$ cat src/rtl/mem_port_arbiter_pkg.sv
// Shared types and constants for the fetch / load-store memory port arbiter.
package mem_arb_pkg;

    typedef enum logic {
        IDLE = 1'b0,
        BUSY = 1'b1
    } arb_state_t;

    // Requester indices; also the bit positions in the req/grant vectors.
    localparam logic PORT_F = 1'b0;
    localparam logic PORT_D = 1'b1;

    localparam int ADDR_W_DEF = 16;
    localparam int DATA_W_DEF = 16;

endpackage

$ cat src/rtl/mem_port_arbiter_if.sv
// Bus bundle between the CPU requesters, the arbiter and the memory.
// The slave view is the arbiter; the master view is everything around it.
interface mem_port_arbiter_if
    import mem_arb_pkg::*;
#(
    parameter int ADDR_W = ADDR_W_DEF,
    parameter int DATA_W = DATA_W_DEF
);

    // Fetch port
    logic              f_req;
    logic [ADDR_W-1:0] f_addr;
    logic              f_ack;
    logic [DATA_W-1:0] f_rdata;

    // Load/store port
    logic              d_req;
    logic              d_we;
    logic [ADDR_W-1:0] d_addr;
    logic [DATA_W-1:0] d_wdata;
    logic              d_ack;
    logic [DATA_W-1:0] d_rdata;

    // Memory side
    logic [ADDR_W-1:0] mem_addr;
    logic [DATA_W-1:0] mem_datain;
    logic              mem_re;
    logic              mem_we;
    logic [DATA_W-1:0] mem_dataout;

    modport slave (
        input  f_req, f_addr, d_req, d_we, d_addr, d_wdata, mem_dataout,
        output f_ack, f_rdata, d_ack, d_rdata, mem_addr, mem_datain, mem_re, mem_we
    );

    modport master (
        output f_req, f_addr, d_req, d_we, d_addr, d_wdata, mem_dataout,
        input  f_ack, f_rdata, d_ack, d_rdata, mem_addr, mem_datain, mem_re, mem_we
    );

endinterface

$ cat src/rtl/mem_port_arbiter_rr_pick2.sv
// Two-way round-robin pick: a lone requester always wins; on a tie the
// requester that was not granted last time wins.
module rr_pick2
    import mem_arb_pkg::*;
(
    input  logic [1:0] req,
    input  logic       last,
    output logic [1:0] grant
);

    // One-hot grant from the request pair and the previous winner
    always_comb begin
        grant = 2'b00;
        case (req)
            2'b01:   grant = 2'b01;
            2'b10:   grant = 2'b10;
            2'b11:   grant = (last == PORT_D) ? 2'b01 : 2'b10;
            default: grant = 2'b00;
        endcase
    end

endmodule

$ cat src/rtl/mem_port_arbiter.sv
// Arbitrates the single-port word memory between instruction fetch (F) and
// load/store (D). One transaction at a time: grant in IDLE, hold the latched
// operands for WAIT_STATES+1 BUSY cycles, then pulse the granted ack.
module mem_port_arbiter
    import mem_arb_pkg::*;
#(
    parameter int WAIT_STATES = 0,
    parameter int ADDR_W      = ADDR_W_DEF,
    parameter int DATA_W      = DATA_W_DEF
) (
    input logic               clk,
    input logic               reset,
    mem_port_arbiter_if.slave bus
);

    localparam logic [3:0] WAIT_INIT = 4'(WAIT_STATES);

    arb_state_t        state;
    arb_state_t        state_next;
    logic [1:0]        req;
    logic [1:0]        grant;
    logic              pick;
    logic              take;
    logic              cnt_zero;
    logic              last_grant;
    logic              gnt_port;
    logic              lat_we;
    logic [ADDR_W-1:0] lat_addr;
    logic [DATA_W-1:0] lat_wdata;
    logic [3:0]        cnt;
    logic              f_ack_q;
    logic              d_ack_q;
    logic [DATA_W-1:0] f_rdata_q;
    logic [DATA_W-1:0] d_rdata_q;

    assign req[PORT_F] = bus.f_req;
    assign req[PORT_D] = bus.d_req;

    rr_pick2 u_pick (
        .req   (req),
        .last  (last_grant),
        .grant (grant)
    );

    assign pick     = grant[PORT_D];
    assign take     = (state == IDLE) && (req != 2'b00);
    assign cnt_zero = (cnt == 4'd0);

    // State register; reset drops the strobes at once since they decode from it
    always_ff @(posedge clk or posedge reset) begin
        if (reset) state <= IDLE;
        else       state <= state_next;
    end

    // Next state: leave IDLE on any request, leave BUSY when the wait count is spent
    always_comb begin
        state_next = state;
        case (state)
            IDLE:    if (take) state_next = BUSY;
            BUSY:    if (cnt_zero) state_next = IDLE;
            default: state_next = IDLE;
        endcase
    end

    // Grant latching, wait countdown, read-data capture and one-cycle acks
    always_ff @(posedge clk or posedge reset) begin
        if (reset) begin
            last_grant <= PORT_D;
            gnt_port   <= PORT_F;
            lat_we     <= 1'b0;
            lat_addr   <= '0;
            lat_wdata  <= '0;
            cnt        <= 4'd0;
            f_ack_q    <= 1'b0;
            d_ack_q    <= 1'b0;
            f_rdata_q  <= '0;
            d_rdata_q  <= '0;
        end else begin
            f_ack_q <= 1'b0;
            d_ack_q <= 1'b0;
            if (take) begin
                gnt_port   <= pick;
                last_grant <= pick;
                cnt        <= WAIT_INIT;
                if (pick == PORT_D) begin
                    lat_addr  <= bus.d_addr;
                    lat_we    <= bus.d_we;
                    lat_wdata <= bus.d_wdata;
                end else begin
                    lat_addr  <= bus.f_addr;
                    lat_we    <= 1'b0;
                end
            end else if (state == BUSY) begin
                if (!cnt_zero) begin
                    cnt <= cnt - 4'd1;
                end else if (gnt_port == PORT_D) begin
                    d_ack_q <= 1'b1;
                    if (!lat_we) d_rdata_q <= bus.mem_dataout;
                end else begin
                    f_ack_q   <= 1'b1;
                    f_rdata_q <= bus.mem_dataout;
                end
            end
        end
    end

    // Reads strobe re for the whole access; a store strobes we only on the
    // final BUSY cycle so memory sees exactly one write edge.
    assign bus.mem_re     = (state == BUSY) && !lat_we;
    assign bus.mem_we     = (state == BUSY) && lat_we && cnt_zero;
    assign bus.mem_addr   = lat_addr;
    assign bus.mem_datain = lat_wdata;
    assign bus.f_ack      = f_ack_q;
    assign bus.d_ack      = d_ack_q;
    assign bus.f_rdata    = f_rdata_q;
    assign bus.d_rdata    = d_rdata_q;

endmodule

$ cat src/flat_wrapper.sv
// flat-port wrapper written by rule: the top's interface ports become plain ports
module mem_port_arbiter_flat import mem_arb_pkg::*;
#(
    parameter int WAIT_STATES = 0,
    parameter int ADDR_W      = ADDR_W_DEF,
    parameter int DATA_W      = DATA_W_DEF
)
  (clk, reset, bus_f_req, bus_f_addr, bus_d_req, bus_d_we, bus_d_addr, bus_d_wdata, bus_mem_dataout, bus_f_ack, bus_f_rdata, bus_d_ack, bus_d_rdata, bus_mem_addr, bus_mem_datain, bus_mem_re, bus_mem_we);
  mem_port_arbiter_if #(.ADDR_W(ADDR_W), .DATA_W(DATA_W)) bus_i ();
  input logic clk;
  input logic reset;
  input wire logic [$bits(bus_i.f_req)-1:0] bus_f_req;
  input wire logic [$bits(bus_i.f_addr)-1:0] bus_f_addr;
  input wire logic [$bits(bus_i.d_req)-1:0] bus_d_req;
  input wire logic [$bits(bus_i.d_we)-1:0] bus_d_we;
  input wire logic [$bits(bus_i.d_addr)-1:0] bus_d_addr;
  input wire logic [$bits(bus_i.d_wdata)-1:0] bus_d_wdata;
  input wire logic [$bits(bus_i.mem_dataout)-1:0] bus_mem_dataout;
  output wire logic [$bits(bus_i.f_ack)-1:0] bus_f_ack;
  output wire logic [$bits(bus_i.f_rdata)-1:0] bus_f_rdata;
  output wire logic [$bits(bus_i.d_ack)-1:0] bus_d_ack;
  output wire logic [$bits(bus_i.d_rdata)-1:0] bus_d_rdata;
  output wire logic [$bits(bus_i.mem_addr)-1:0] bus_mem_addr;
  output wire logic [$bits(bus_i.mem_datain)-1:0] bus_mem_datain;
  output wire logic [$bits(bus_i.mem_re)-1:0] bus_mem_re;
  output wire logic [$bits(bus_i.mem_we)-1:0] bus_mem_we;
  assign bus_i.f_req = bus_f_req;
  assign bus_i.f_addr = bus_f_addr;
  assign bus_i.d_req = bus_d_req;
  assign bus_i.d_we = bus_d_we;
  assign bus_i.d_addr = bus_d_addr;
  assign bus_i.d_wdata = bus_d_wdata;
  assign bus_i.mem_dataout = bus_mem_dataout;
  assign bus_f_ack = bus_i.f_ack;
  assign bus_f_rdata = bus_i.f_rdata;
  assign bus_d_ack = bus_i.d_ack;
  assign bus_d_rdata = bus_i.d_rdata;
  assign bus_mem_addr = bus_i.mem_addr;
  assign bus_mem_datain = bus_i.mem_datain;
  assign bus_mem_re = bus_i.mem_re;
  assign bus_mem_we = bus_i.mem_we;
  mem_port_arbiter #(.WAIT_STATES(WAIT_STATES), .ADDR_W(ADDR_W), .DATA_W(DATA_W)) u_core (.clk(clk), .reset(reset), .bus(bus_i));
endmodule
$ cat config.mk
export PLATFORM = asap7
export DESIGN_NAME = mem_port_arbiter_flat
export DESIGN_NICKNAME = d
export VERILOG_FILES = /design/src/rtl/mem_port_arbiter_pkg.sv /design/src/rtl/mem_port_arbiter_if.sv /design/src/rtl/mem_port_arbiter_rr_pick2.sv /design/src/rtl/mem_port_arbiter.sv /design/src/flat_wrapper.sv
export SDC_FILE = /design/constraint.sdc
export NUM_CORES = 1
export LEC_CHECK = 0
export ABC_AREA = 1
export BUFFER_PORTS_ARGS = -buffer_cell BUFx2_ASAP7_75t_R
export CAP_MARGIN = 20
export CORE_MARGIN = 0.5
export CORE_UTILIZATION = 58
export CORNER = TC
export CTS_CLUSTER_DIAMETER = 15
export DETAILED_ROUTE_END_ITERATION = 16
export MAX_ROUTING_LAYER = M5
export PLACE_DENSITY = 0.85
export SLEW_MARGIN = 40
export SYNTH_ARGS = -nofsm -noshare
export SYNTH_HDL_FRONTEND = slang
export SYNTH_SLANG_ARGS = --single-unit
$ cat constraint.sdc
# times in ps, capacitances in fF
create_clock -name clk -period 860 [get_ports clk]
set_input_delay 129 -clock clk [delete_from_list [all_inputs] [get_ports clk]]
set_output_delay 129 -clock clk [all_outputs]
set_load 1 [all_outputs]
$ cat asap7_excerpts/config.mk
# Some lines of asap7/config.mk
# The design's config.mk overrides what is set with ?=.
export DONT_USE_CELLS          = *x1p*_ASAP7* *xp*_ASAP7*
export DONT_USE_CELLS          += SDF* ICG*
export IO_PLACER_H             ?= M4
export IO_PLACER_V             ?= M5
export PLACE_DENSITY ?= 0.60
export MIN_ROUTING_LAYER       ?= M2
export MIN_CLK_ROUTING_LAYER   ?= M4
export MAX_ROUTING_LAYER       ?= M7
$ cat asap7_excerpts/tech.lef
# Some lines of asap7/lef/asap7_tech_1x_201209.lef
LAYER M1
  TYPE ROUTING ;
  DIRECTION VERTICAL ;
  PITCH 0.036 ;
  WIDTH 0.018 ;
END M1
LAYER M2
  TYPE ROUTING ;
  DIRECTION HORIZONTAL ;
  WIDTH 0.018 ;
  PITCH 0.045 0.036 ;
END M2
LAYER M3
  TYPE ROUTING ;
  DIRECTION VERTICAL ;
  PITCH 0.036 ;
  WIDTH 0.018 ;
END M3
LAYER M4
  TYPE ROUTING ;
  DIRECTION HORIZONTAL ;
  PITCH 0.048 ;
  WIDTH 0.024 ;
END M4
LAYER M5
  TYPE ROUTING ;
  DIRECTION VERTICAL ;
  PITCH 0.048 ;
  WIDTH 0.024 ;
END M5
LAYER M6
  TYPE ROUTING ;
  DIRECTION HORIZONTAL ;
  PITCH 0.064 ;
  WIDTH 0.032 ;
END M6
LAYER M7
  TYPE ROUTING ;
  DIRECTION VERTICAL ;
  PITCH 0.064 ;
  WIDTH 0.032 ;
  TYPE ROUTING ;
  DIRECTION VERTICAL ;
END M7
# Some lines of asap7/lef/asap7sc7p5t_28_R_1x_220121a.lef
SITE asap7sc7p5t
  CLASS CORE ;
  SIZE 0.054 BY 0.270 ;
END asap7sc7p5t
$ cat asap7_excerpts/setRC.tcl
# Some lines of asap7/setRC.tcl
# Resistance in kohm and capacitance in fF, per um of wire. Final timing uses extracted values instead.
set_layer_rc -layer M2 -resistance 4.62311E-02 -capacitance 1.84542E-01
set_layer_rc -layer M3 -resistance 3.63251E-02 -capacitance 1.53955E-01
set_layer_rc -layer M4 -resistance 2.03083E-02 -capacitance 1.89434E-01
set_layer_rc -layer M5 -resistance 1.93005E-02 -capacitance 1.71593E-01
set_layer_rc -layer M6 -resistance 1.18619E-02 -capacitance 1.76146E-01
set_layer_rc -layer M7 -resistance 1.25311E-02 -capacitance 1.47030E-01
set_wire_rc -signal -resistance 3.23151E-02 -capacitance 1.73323E-01
set_wire_rc -clock -resistance 5.13971E-02 -capacitance 1.44549E-01
$ cat asap7_excerpts/cells.lib
/* An excerpt, not the whole library; the values are those that the flow read. It holds, for a
   selection of cell families, the type with the most instances after synthesis of run 1. It also
   covers part of the worst setup path after synthesis of run 1. Delay tables are given for some
   arcs of that path, cut to the rows and columns near its slews and loads. Further tables are
   examples, with their first few index points only. Units and nominal conditions, the same in each
   file, are given once. Other cells, attributes and tables are omitted. */
/* asap7/lib/NLDM/asap7sc7p5t_INVBUF_RVT_TT_nldm_220122.lib.gz */
library (asap7sc7p5t_INVBUF_RVT_TT_nldm_211120) {
  delay_model : table_lookup;
  capacitive_load_unit (1,ff);
  leakage_power_unit : "1pW";
  time_unit : "1ps";
  voltage_unit : "1V";
  nom_temperature : 25;
  nom_voltage : 0.7;
  operating_conditions (PVT_0P7V_25C) {
    process : 1;
    temperature : 25;
    voltage : 0.7;
  }
  lu_table_template (delay_template_7x7_x1) {
    variable_1 : input_net_transition;
    variable_2 : total_output_net_capacitance;
  }
  cell (BUFx6f_ASAP7_75t_R) {
    area : 0.1458;
    pin (Y) {
      direction : output;
      function : "A";
      timing () {
        related_pin : "A";
        timing_sense : positive_unate;
        timing_type : combinational;
        cell_rise (delay_template_7x7_x1) {
          index_1 ("20, 40");
          index_2 ("5.76, 11.52");
          values ( \
            "22.1322, 26.3731", \
            "27.1907, 31.4782" \
          );
        }
      }
    }
    pin (A) {
      direction : input;
      capacitance : 1.20287;
      rise_capacitance : 1.20169;
      fall_capacitance : 1.20287;
    }
  }
  cell (INVx1_ASAP7_75t_R) {
    area : 0.04374;
    leakage_power () {
      value : 51.1588;
    }
    pin (Y) {
      direction : output;
      function : "!A";
    }
    pin (A) {
      direction : input;
      capacitance : 0.619928;
      rise_capacitance : 0.619928;
      fall_capacitance : 0.619647;
    }
  }
}
/* asap7/lib/NLDM/asap7sc7p5t_OA_RVT_TT_nldm_211120.lib.gz */
library (asap7sc7p5t_OA_RVT_TT_nldm_211120) {
  power_lut_template (power_template_7x7_x1) {
    variable_1 : input_transition_time;
    variable_2 : total_output_net_capacitance;
  }
  cell (OAI21x1_ASAP7_75t_R) {
    area : 0.11664;
    leakage_power () {
      value : 140.085;
    }
    pin (Y) {
      direction : output;
      function : "(!A1 * !A2) + (!B)";
      internal_power () {
        related_pin : "B";
        when : "(!A1 * A2)";
        rise_power (power_template_7x7_x1) {
          index_1 ("5, 10");
          index_2 ("0.72, 1.44");
          values ( \
            "0.340016, 0.343668", \
            "0.330112, 0.336726" \
          );
        }
      }
    }
    pin (A1) {
      direction : input;
      capacitance : 1.1124;
      rise_capacitance : 1.1124;
      fall_capacitance : 1.09705;
    }
    pin (A2) {
      direction : input;
      capacitance : 0.952497;
      rise_capacitance : 0.952497;
      fall_capacitance : 0.952422;
    }
    pin (B) {
      direction : input;
      capacitance : 1.25069;
      rise_capacitance : 1.24855;
      fall_capacitance : 1.25069;
    }
  }
}
/* asap7/lib/NLDM/asap7sc7p5t_SEQ_RVT_TT_nldm_220123.lib */
library (asap7sc7p5t_SEQ_RVT_TT_nldm_220123) {
  lu_table_template (delay_template_7x7) {
    variable_1 : input_net_transition;
    variable_2 : total_output_net_capacitance;
  }
  power_lut_template (passive_power_template_7x1) {
    variable_1 : input_transition_time;
  }
  cell (DFFASRHQNx1_ASAP7_75t_R) {
    area : 0.37908;
    leakage_power () {
      value : 288.555;
    }
    pin (QN) {
      direction : output;
      function : "IQN";
      timing () {
        related_pin : "CLK";
        timing_sense : non_unate;
        timing_type : rising_edge;
        cell_fall (delay_template_7x7) {
          index_1 ("5, 10, 20");
          index_2 ("1.44, 2.88, 5.76, 11.52");
          values ( \
            "58.133, 67.2161, 80.6453, 102.26", \
            "59.8579, 68.9454, 82.3745, 103.994", \
            "63.2169, 72.3062, 85.7377, 107.359" \
          );
        }
      }
    }
    pin (CLK) {
      direction : input;
      capacitance : 0.462899;
      rise_capacitance : 0.462899;
      fall_capacitance : 0.461096;
      internal_power () {
        when : "(!D * !RESETN * !SETN * !QN)";
        rise_power (passive_power_template_7x1) {
          index_1 ("5, 10, 20");
          values ( \
            "0.267014, 0.264108, 0.259228" \
          );
        }
      }
    }
    pin (D) {
      direction : input;
      capacitance : 0.561679;
      rise_capacitance : 0.561679;
      fall_capacitance : 0.558755;
    }
    pin (RESETN) {
      direction : input;
      capacitance : 0.73979;
      rise_capacitance : 0.73979;
      fall_capacitance : 0.737324;
    }
    pin (SETN) {
      direction : input;
      capacitance : 1.07945;
      rise_capacitance : 1.07724;
      fall_capacitance : 1.07945;
    }
    ff (IQN,IQNN) {
      clear : "!SETN";
      clocked_on : "CLK";
      next_state : "!D";
      preset : "!RESETN";
    }
  }
}
/* asap7/lib/NLDM/asap7sc7p5t_SIMPLE_RVT_TT_nldm_211120.lib.gz */
library (asap7sc7p5t_SIMPLE_RVT_TT_nldm_211120) {
  lu_table_template (delay_template_7x7_x1) {
    variable_1 : input_net_transition;
    variable_2 : total_output_net_capacitance;
  }
  cell (NAND2x1_ASAP7_75t_R) {
    area : 0.08748;
    leakage_power () {
      value : 91.2355;
    }
    pin (Y) {
      direction : output;
      function : "(!A) + (!B)";
    }
    pin (A) {
      direction : input;
      capacitance : 0.990183;
      rise_capacitance : 0.990183;
      fall_capacitance : 0.953971;
    }
    pin (B) {
      direction : input;
      capacitance : 0.990331;
      rise_capacitance : 0.988843;
      fall_capacitance : 0.990331;
    }
  }
  cell (NAND2x2_ASAP7_75t_R) {
    area : 0.1458;
    pin (Y) {
      direction : output;
      function : "(!A) + (!B)";
      timing () {
        related_pin : "B";
        timing_sense : negative_unate;
        timing_type : combinational;
        cell_rise (delay_template_7x7_x1) {
          index_1 ("40, 80");
          index_2 ("1.44, 2.88, 5.76");
          values ( \
            "17.9853, 22.6464, 30.0821", \
            "24.4276, 30.8978, 40.9095" \
          );
        }
      }
    }
    pin (A) {
      direction : input;
      capacitance : 1.92205;
      rise_capacitance : 1.92205;
      fall_capacitance : 1.84754;
    }
    pin (B) {
      direction : input;
      capacitance : 2.03952;
      rise_capacitance : 2.03814;
      fall_capacitance : 2.03952;
    }
  }
  cell (NOR2x1_ASAP7_75t_R) {
    area : 0.08748;
    leakage_power () {
      value : 82.0628;
    }
    pin (Y) {
      direction : output;
      function : "(!A * !B)";
    }
    pin (A) {
      direction : input;
      capacitance : 1.00136;
      rise_capacitance : 0.963743;
      fall_capacitance : 1.00136;
    }
    pin (B) {
      direction : input;
      capacitance : 1.01718;
      rise_capacitance : 1.01718;
      fall_capacitance : 1.01471;
    }
  }
  cell (NOR2x2_ASAP7_75t_R) {
    area : 0.1458;
    pin (Y) {
      direction : output;
      function : "(!A * !B)";
      timing () {
        related_pin : "A";
        timing_sense : negative_unate;
        timing_type : combinational;
        cell_fall (delay_template_7x7_x1) {
          index_1 ("40, 80, 160");
          index_2 ("2.88, 5.76, 11.52");
          values ( \
            "21.9103, 27.9938, 37.7915", \
            "29.2631, 37.7358, 50.7992", \
            "39.7277, 51.1371, 69.0059" \
          );
        }
      }
    }
    pin (A) {
      direction : input;
      capacitance : 1.93079;
      rise_capacitance : 1.86264;
      fall_capacitance : 1.93079;
    }
    pin (B) {
      direction : input;
      capacitance : 2.05083;
      rise_capacitance : 2.05083;
      fall_capacitance : 2.04352;
    }
  }
}
Word level (Yosys, flattened, before mapping)
Index checks and enable logic that the tools add are counted.
Word-level totals
  register bits: 74
  bits in latches: 0
  bits in writable memories: 0
  bits in read-only memories: 0
  input port bits: 69
  logic and storage cells: 50
  memories kept: 0
Operators by class
  add/sub/neg operators: 1
  multipliers: 0
  divide/modulo/power cells: 0
  magnitude comparators: 0
  equality and inequality tests: 4
  shift-type cells: 0
  muxes and demuxes: 18
  bitwise gates (word level): 4
  reductions and logical operators: 12
Operators by type and width (number)
  2-to-1 mux 16 bit: 1
  2-to-1 mux 4 bit: 3
  2-to-1 mux 1 bit: 11
  one-hot mux 2 bit (3 select lines): 1
  AND reduction 5 bit: 1
  equality test 2 bit, second input constant: 2
  logical AND 1 bit: 4
  logical NOT 4 bit: 1
  NOT 1 bit: 4
  AND reduction 2 bit: 2
  AND reduction 4 bit: 1
  nonzero test 2 bit: 2
  subtractor 4 x 1 -> 4 bit, second input constant: 1
  equality test 2 x 1 -> 1 bit, second input constant: 1
  2-to-1 mux 2 bit: 1
  inequality test 2 x 1 -> 1 bit, second input constant: 1
  one-hot mux 1 bit (2 select lines): 1
  logical NOT 1 bit: 1

Longest topological paths before layout
Gate-level depths: netlist of run 1.
  depth after elaboration: 4
  gate-level depth with buffers: 7
  gate-level depth less buffers: 5

Hierarchy
A second synthesis of run 1 with hierarchy kept.
Second synthesis, totals
  cells, all modules: 378
  area, all modules: 56.046 µm²
Modules (own cells, without submodules)
  mem_port_arbiter: times used 1, cells an instance 373, area an instance 55.637 µm²
  rr_pick2: times used 1, cells an instance 5, area an instance 0.408 µm²

Worst setup path before layout of run 1
OpenSTA, ideal clock, no wires.
  path kind: flip-flop to output port
  start: reg u_core.cnt[0]
  end: out bus_mem_we
  arrival time: 211.2 ps
  required time: 731.0 ps
  slack: 519.8 ps
  cell stages (with the launch flop): 6
  cell sequence: DFFASRHQNx1 > NAND2x2 > NOR2x2 > NAND2x2 > BUFx6f > NOR2x1
On the way
  longest elaborated chain between the ends: 2
Ends and longest elaborated chain
  start: declaration: RTL line mem_port_arbiter.sv:30  | logic [3:0] cnt;
  start signal: assignment: RTL line mem_port_arbiter.sv:95  | cnt <= cnt - 4'd1;
  logical NOT 4 bit: RTL line mem_port_arbiter.sv:47  | assign cnt_zero = (cnt == 4'd0);
  logical AND 1 bit: RTL line mem_port_arbiter.sv:110  | assign bus.mem_we = (state == BUSY) && lat_we && cnt_zero;
  end: declaration: RTL line flat_wrapper.sv:26  | output wire logic [$bits(bus_i.mem_we)-1:0] bus_mem_we;
No other way between the ends.

Final worst setup path of run 1
Same ends and word-level chain as after synthesis.

Use of the excerpt's cells after synthesis of run 1
Cells by type
  DFFASRHQNx1: number 74, total area 28.052 µm²
  INVx1: number 71, total area 3.106 µm²
  OAI21x1: number 67, total area 7.815 µm²
  NAND2x1: number 53, total area 4.636 µm²
  NAND2x2: number 35, total area 5.103 µm²
  NOR2x1: number 22, total area 1.925 µm²
  BUFx6f: number 6, total area 0.875 µm²
  NOR2x2: number 2, total area 0.292 µm²
  other types (19): number 63, total area 9.127 µm²
  total: number 393, total area 60.930 µm²

Worst setup path after synthesis of run 1, arc by arc
OpenSTA, ideal clock, no wires.
Launch
  path kind: flip-flop to output port
  launch clock arrival: 0.0 ps
Arc by arc
  DFFASRHQNx1: pins CLK -> QN, edge in and out rise -> fall, slew at the input 0.0 ps, load capacitance 4.87 fF, cell delay 74.8 ps, output arrival 74.8 ps
  NAND2x2: pins A -> Y, edge in and out fall -> rise, slew at the input 50.8 ps, load capacitance 6.66 fF, cell delay 37.2 ps, output arrival 112.0 ps
  NOR2x2: pins A -> Y, edge in and out rise -> fall, slew at the input 43.9 ps, load capacitance 10.94 fF, cell delay 38.1 ps, output arrival 150.0 ps
  NAND2x2: pins B -> Y, edge in and out fall -> rise, slew at the input 47.3 ps, load capacitance 2.40 fF, cell delay 22.5 ps, output arrival 172.5 ps
  BUFx6f: pins A -> Y, edge in and out rise -> rise, slew at the input 24.3 ps, load capacitance 9.76 fF, cell delay 26.2 ps, output arrival 198.7 ps
  NOR2x1: pins B -> Y, edge in and out rise -> fall, slew at the input 18.8 ps, load capacitance 1.00 fF, cell delay 12.6 ps, output arrival 211.2 ps
At the end point
  arrival time: 211.2 ps
  required time: 731.0 ps
  slack: 519.8 ps

==> metrics, run 1 <==
status complete, no violations; NetSw 250 µW; M3 wire length around 500 µm; total grt overflow 0; area grow syn2layout 23.8%; Netlist cell types 27; synth cell count leaders DFFASRHQNx1, INVx1, OAI21x1, NAND2x1, NAND2x2; Clock Latency Late Sink roughly 65 ps; WL M2 about 380 µm; DP HPWL around 800 µm; final setup violation count 0; # rows 37; Max FO, Critical Path 20; Seq cells post-synth 74; RSZ-0062 raised after global routing no; leading post-synthesis cells by cell area DFFASRHQNx1, OAI21x1, NAND3x1; Core ar. 102 µm²; Buffers & Inverters on Critical Path 1; post-synth top area share 46.0%; most frequent CP cell NAND2x2; asr flop ratio synth between 90% and 100%; Reg clk slew, reported paths between 30 and 40 ps; Max H-tree Level 3; fmax slightly below 2000 MHz; cell area power density about 7500 nW/µm²; gr usage total 14.1%; hold buffer count at CTS 0; Tmin final 509 ps; combinational power share 54.5%; # resized after CTS 0; # port buffers approximately 140; actual slew at the worst max-slew pin between 100 and 150 ps; total CTS buffers 9; Switching Fraction between 40 and 50%; register area share after synthesis a little under half; fin. max-slew vios 0; global placer's final weighted congestion about 0.62; WL final around 1.0 mm; Via density approximately 6.0; CTS Buffer Depth 2; M4 wire len roughly 95 µm; pin count of the biggest net entering global routing 47; Post-Syn Area between 60 and 70 µm²; Hold WC Path Type register to register; share of post-route cells with drive strength above 1 around a third; leading area contributor after synthesis DFFASRHQNx1; Flop pwr share about a third; crit path DAT about 380 ps; TritonCTS clock tree done; Synth Instances ~390; Syn Area/Cell around 0.16 µm²; Die X 11.2 µm; worst path required time about 730 ps; Placed Cells between 600 and 700; CP Cell Sequence NAND2x2, NOR2x2, NAND2x2, NOR2x1, BUFx2; Post-CTS Setup Bufs 0; endpoint type of the worst setup path primary output; die area roughly 130 µm²; vias in the first global route slightly below 4000; critical path's largest stage delay around 87 ps; count leader, synth DFFASRHQNx1; CP delay by family, top simple AND/OR/NAND/NOR gates; clk root buf BUFx2; DR pass1 iterations 2; crit path launch type register; IO Pins 137; Die Ht roughly 11 µm; global-route wire length before repair around 1.7 mm; dominant synthesized flop cell DFFASRHQNx1; VDD IR max roughly 2800 µV; internal power 317 µW; Iter 0 DRT Violations 82; # diodes 0; period utilization approximately three fifths; Hold Fails Final Rpt 0; crit path kind register to primary output; DR vias around 4100; slowest CP cell DFFASRHQNx1; Clock Skews 6.85 ps; P_leak between 40 and 50 nW; clock power share a little over a tenth; relative slew slack 54.7%; synth warn 1; setup tns final 0 ps; Post-DRT Antenna Nets 0; # DRC 0; Final #Nets between 600 and 700; final std cells w/o fill 674; Max-cap violations 0; Clock Sinks 74; starting density of the core between 50 and 60%; DR WL/cell between 1.5 and 2 µm
[sequential cells by signal (all words and copies together) (netlist names)]
| register | cells |
|---|---|
| u_core.bus.d_ack | 1 |
| u_core.bus.d_rdata | 16 |
| u_core.bus.f_ack | 1 |
| u_core.bus.f_rdata | 16 |
| u_core.bus.mem_addr | 16 |
| u_core.bus.mem_datain | 16 |
| u_core.cnt | 4 |
| u_core.gnt_port | 1 |
| u_core.last_grant | 1 |
| u_core.lat_we | 1 |
| u_core.state | 1 |
[cells in the final DEF (no fill, tap or decap), types with 3 or more instances in the layout]
cell type	n
AO21x2	3
BUFx2	145
BUFx8	3
DFFASRHQNx1	74
INVx1	70
NAND2x1	53
NAND2x2	35
NAND3x1	32
NOR2x1	22
OAI21x1	67
TIEHIx1	74
[per-layer routing]
| metal | GRT usage (%) | vias to the layer above | share of wire (%) |
|---|---|---|---|
| M4 | 2.88 | 83 | 9.1 |
| M2 | 24.6 | 2206 | 36 |
| M7 | - | - | 0 |
| M3 | 21.4 | 258 | 49 |
| M6 | - | 0 | 0 |
| M5 | 4.65 | 0 | 5.8 |
| M1 | - | 1527 | - |
[cell type report]
class                           instances  area, µm²
Sequential cell                        74       28.1
Multi-Input combinational cell        224       26.7
Fill cell                             517       26.5
Timing Repair Buffer                  140       10.4
Inverter                               74       3.44
Tie cell                               74       3.24
Tap cell                               74       2.16
Clock buffer                           13       1.39
Clock inverter                          1     0.0875
[logic make-up (layout without fill, tap and decap cells)]
family | count (synthesis) | in the layout | share of synthesized area, %
buf+inv | 94 | 228 | 10.0
xor+xnor | 2 | 2 | 0.526
simple gates | 148 | 148 | 29.2
flops | 74 | 74 | 46.0
compound gates | 74 | 74 | 14.1
other cells | 1 | 74 | 0.0718
[final timing paths]
check                                                        start  slack, ps                            endpoint  cells past startpoint
worst min-delay path            u_core.bus.d_rdata[13]$_DFFE_PP0P_         55  u_core.bus.d_rdata[13]$_DFFE_PP0P_                      1
worst min register to register  u_core.bus.d_rdata[13]$_DFFE_PP0P_         55  u_core.bus.d_rdata[13]$_DFFE_PP0P_                      1
min in group asynchronous                                    reset         83  u_core.bus.mem_addr[1]$_DFFE_PP0P_                      2
worst max register to register              u_core.state$_DFF_PP0_        524           u_core.cnt[1]$_DFFE_PP0P_                      4
worst max-delay path                     u_core.cnt[0]$_DFFE_PP0P_        351                          bus_mem_we                      5
max in group asynchronous                                    reset        635  u_core.bus.f_rdata[12]$_DFFE_PP0P_                      3
[through the flow]
stage	utilization, %	hold slack, ps	power, mW	area, µm²	setup slack, ps
6_report	74.0	54.5	0.567	75.4	351
3_3_place_gp	72.3	56.5	0.505	73.7	427
2_1_floorplan	-	54.8	0.453	64.1	448
4_1_cts	74.0	55.0	0.569	75.4	348
5_1_grt	74.0	56.1	0.589	75.4	330
3_5_place_dp	72.5	56.7	0.511	74.0	425
[worst register-to-register path, stage by stage, from the launching register on]
cell and delay (ps):
DFFASRHQNx1 100, OA21x2 88, INVx2 86, NAND2x2 40, OAI21x1 14
[power by group through the flow]
stage	logic (mW)	clock network (mW)	registers (mW)
2_1_floorplan	0.255	0	0.198
3_3_place_gp	0.305	0	0.200
3_5_place_dp	0.310	0	0.201
4_1_cts	0.311	0.0610	0.197
5_1_grt	0.325	0.0642	0.200
6_report	0.309	0.0609	0.197
No activity file was read; power rests on OpenSTA's default activity.
==> run 2, diff against run 1 <==
--- a/config.mk
+++ b/config.mk
@@ -9,12 +9,12 @@
 export BUFFER_PORTS_ARGS = -buffer_cell BUFx2_ASAP7_75t_R
 export CAP_MARGIN = 20
 export CORE_MARGIN = 0.5
-export CORE_UTILIZATION = 58
+export CORE_UTILIZATION = 54
 export CORNER = TC
 export CTS_CLUSTER_DIAMETER = 15
 export DETAILED_ROUTE_END_ITERATION = 16
 export MAX_ROUTING_LAYER = M5
-export PLACE_DENSITY = 0.85
+export PLACE_DENSITY = 0.8
 export SLEW_MARGIN = 40
 export SYNTH_ARGS = -nofsm -noshare
 export SYNTH_HDL_FRONTEND = slang
==> constraint.sdc (replaced) <==
# times in ps, capacitances in fF
create_clock -name clk -period 494 [get_ports clk]
set_input_delay 74.1 -clock clk [delete_from_list [all_inputs] [get_ports clk]]
set_output_delay 74.1 -clock clk [all_outputs]
set_load 1 [all_outputs]
==> run 2 against run 1 <==
Against the previous run: via count fell by 0.93%; sequential share of layout area fell by 0.057 points; utilization down 5.8 points; cell count is 0.89% higher; flip-flop and latch count unchanged; clock-buffer cell count rose by 2; critical endpoint unchanged.
==> metrics, run 2 (synthesized netlist as in run 1, its figures left out) <==
status complete, no violations; Via density 5.94 (-1.8%); P_leak 45.4 nW (-0.15%); endpoint type of the worst setup path primary output; TritonCTS clock tree done; Tmin final approximately 390 ps; area grow syn2layout 24.0%; Buffers & Inverters on Critical Path 1 (unchanged); actual slew at the worst max-slew pin 165 ps (+20.3 ps); IO Pins 137 (unchanged); most common cell after layout, fill and taps aside BUFx2; Core ar. 111 µm² (+8.8%); # rows 39 (+5.4%); # port buffers 136 (unchanged); fmax 2580 MHz; critical path's largest stage delay 86 ps (about the same); fin. max-slew vios 0 (unchanged); Hold Fails Final Rpt 0 (unchanged); share of post-route cells with drive strength above 1 34.6% (+0.22 points); M3 wire length 494 µm (-2.4%); gr usage total 12.9% (-1.2 points); Clock Sinks 74 (unchanged); most frequent CP cell NAND2x2; final core area utilization 68.1% (-5.8 points); WL M2 391 µm (+3.2%); Final #Nets 666 (unchanged); Max-cap violations 0 (unchanged); global-route wire length before repair 1.74 mm (-0.11%); cell area power density 13100 nW/µm² (+74%); slowest CP cell DFFASRHQNx1; DP HPWL 800 µm (-1.2%); Hold WC Path Type primary input to register; DP Area 74.1 µm² (+0.12%); Max H-tree Level 3 (unchanged); most frequent cells in the layout BUFx2, DFFASRHQNx1, TIEHIx1; DR WL/cell 1.54 µm (-0.50%); crit path DAT 313 ps (-67 ps); worst path required time 420 ps (-311 ps); hold buffer count at CTS 0 (unchanged); VDD IR max 5030 µV (+82%); Final Power 986 µW (+74%); total grt overflow 0 (unchanged); Iter 0 DRT Violations 112 (+37%); M4 wire len 110 µm (+16%); relative slew slack 48.4% (-6.4 points); starting density of the core 55.0% (-4.8 points); global placer's final weighted congestion 0.583 (-5.8%); WHS 25.3 ps (-29.2 ps); final setup violation count 0 (unchanged); Post-CTS Setup Bufs 0 (unchanged); Max FO, Critical Path 18 (-10%); # DRC 0 (unchanged); DR vias 4036 (-0.93%); Reg clk slew, reported paths 35 ps (about the same); pin count of the biggest net entering global routing 40 (-15%); Final Cell Area 75.6 µm² (+0.15%); DR pass1 iterations 4 (+2); CP delay by family, top simple AND/OR/NAND/NOR gates; CP Cell Sequence NAND2x2, NOR2x2, NAND2x2, NOR2x1, BUFx2; hold depth 3 (+2); WP depth 5 (unchanged); # resized after CTS 0 (unchanged); RSZ-0062 raised after global routing no; Clock Skews 5.64 ps (-1.21 ps); setup tns final 0 ps (unchanged); # diodes 0 (unchanged); FF-to-FF path depth 6 (+2); WL final 1.05 mm (+0.38%); die area 135 µm² (+6.7%); CTS Buffer Depth 2 (unchanged); period utilization between 70 and 80%; Post-DRT Antenna Nets 0 (unchanged); crit path launch type register; total CTS buffers 9 (unchanged); clk root buf BUFx2; vias in the first global route 3952 (+0.051%); crit path kind register to primary output; Die Ht 11.6 µm (+3.3%); Die X 11.6 µm (+3.3%); Clock Latency Late Sink 63 ps (-2 ps)
[run 2: cell types whose count changed in the layout (fill, tap and decap cells not counted), sizes merged]
cell / change
BUF: +2
[run 2: layout make-up]
| class | instances | area, µm² |
|---|---|---|
| clock buffers | 15 | 1.43 |
| multi-input cells | 224 | 26.7 |
| flip-flops and latches | 74 | 28.1 |
| well taps | 78 | 2.27 |
| clock inverters | 1 | 0.0729 |
| repair buffers | 140 | 10.3 |
| fillers | 620 | 35.3 |
| inverters | 74 | 3.44 |
| tie cells | 74 | 3.24 |
[run 2: path summary, 6_finish.rpt]
path | startpoint | to | slack (ps)
max reg2reg | u_core.cnt[0]$_DFFE_PP0P_ | u_core.bus.f_rdata[8]$_DFFE_PP0P_ | 166
min reg2reg | u_core.bus.d_rdata[5]$_DFFE_PP0P_ | u_core.bus.d_rdata[5]$_DFFE_PP0P_ | 55
min | bus_d_addr[1] | u_core.bus.mem_addr[1]$_DFFE_PP0P_ | 25
max in group asynchronous | reset | u_core.bus.f_rdata[11]$_DFFE_PP0P_ | 337
max | u_core.cnt[0]$_DFFE_PP0P_ | bus_mem_we | 107
min in group asynchronous | reset | u_core.bus.mem_addr[7]$_DFFE_PP0P_ | 37
[run 2: routing by layer]
| metal | global-route usage (%) | part of all wire [%] |
|---|---|---|
| M2 | 22.7 | 37 |
| M3 | 19.1 | 47 |
| M4 | 3.58 | 11 |
| M5 | 3.79 | 4.7 |
| M6 | - | 0 |
| M7 | - | 0 |
[run 2: worst register-to-register path, stage delays in order (launching register included)]
cell and delay (ps):
DFFASRHQNx1 86, NAND2x2 39, NOR2x2 59, NAND2x2 31, BUFx3 49, OAI21x1 31
NAND2x2 16
[run 2: power breakdown]
group / internal, mW / switching (mW) / leakage (nW)
clock: 0.0468 / 0.0582 / 1.68
sequential: 0.298 / 0.0479 / 12.6
combinational: 0.206 / 0.330 / 31.1
total: 0.550 / 0.436 / 45.4
[run 2: per-stage QoR]
stage | worst slack [ps] | instances
after floorplan | 137 | 466
after global placement | 176 | 664
after detailed placement | 170 | 664
after CTS | 103 | 680
after global routing | 90.0 | 680
final | 107 | 680
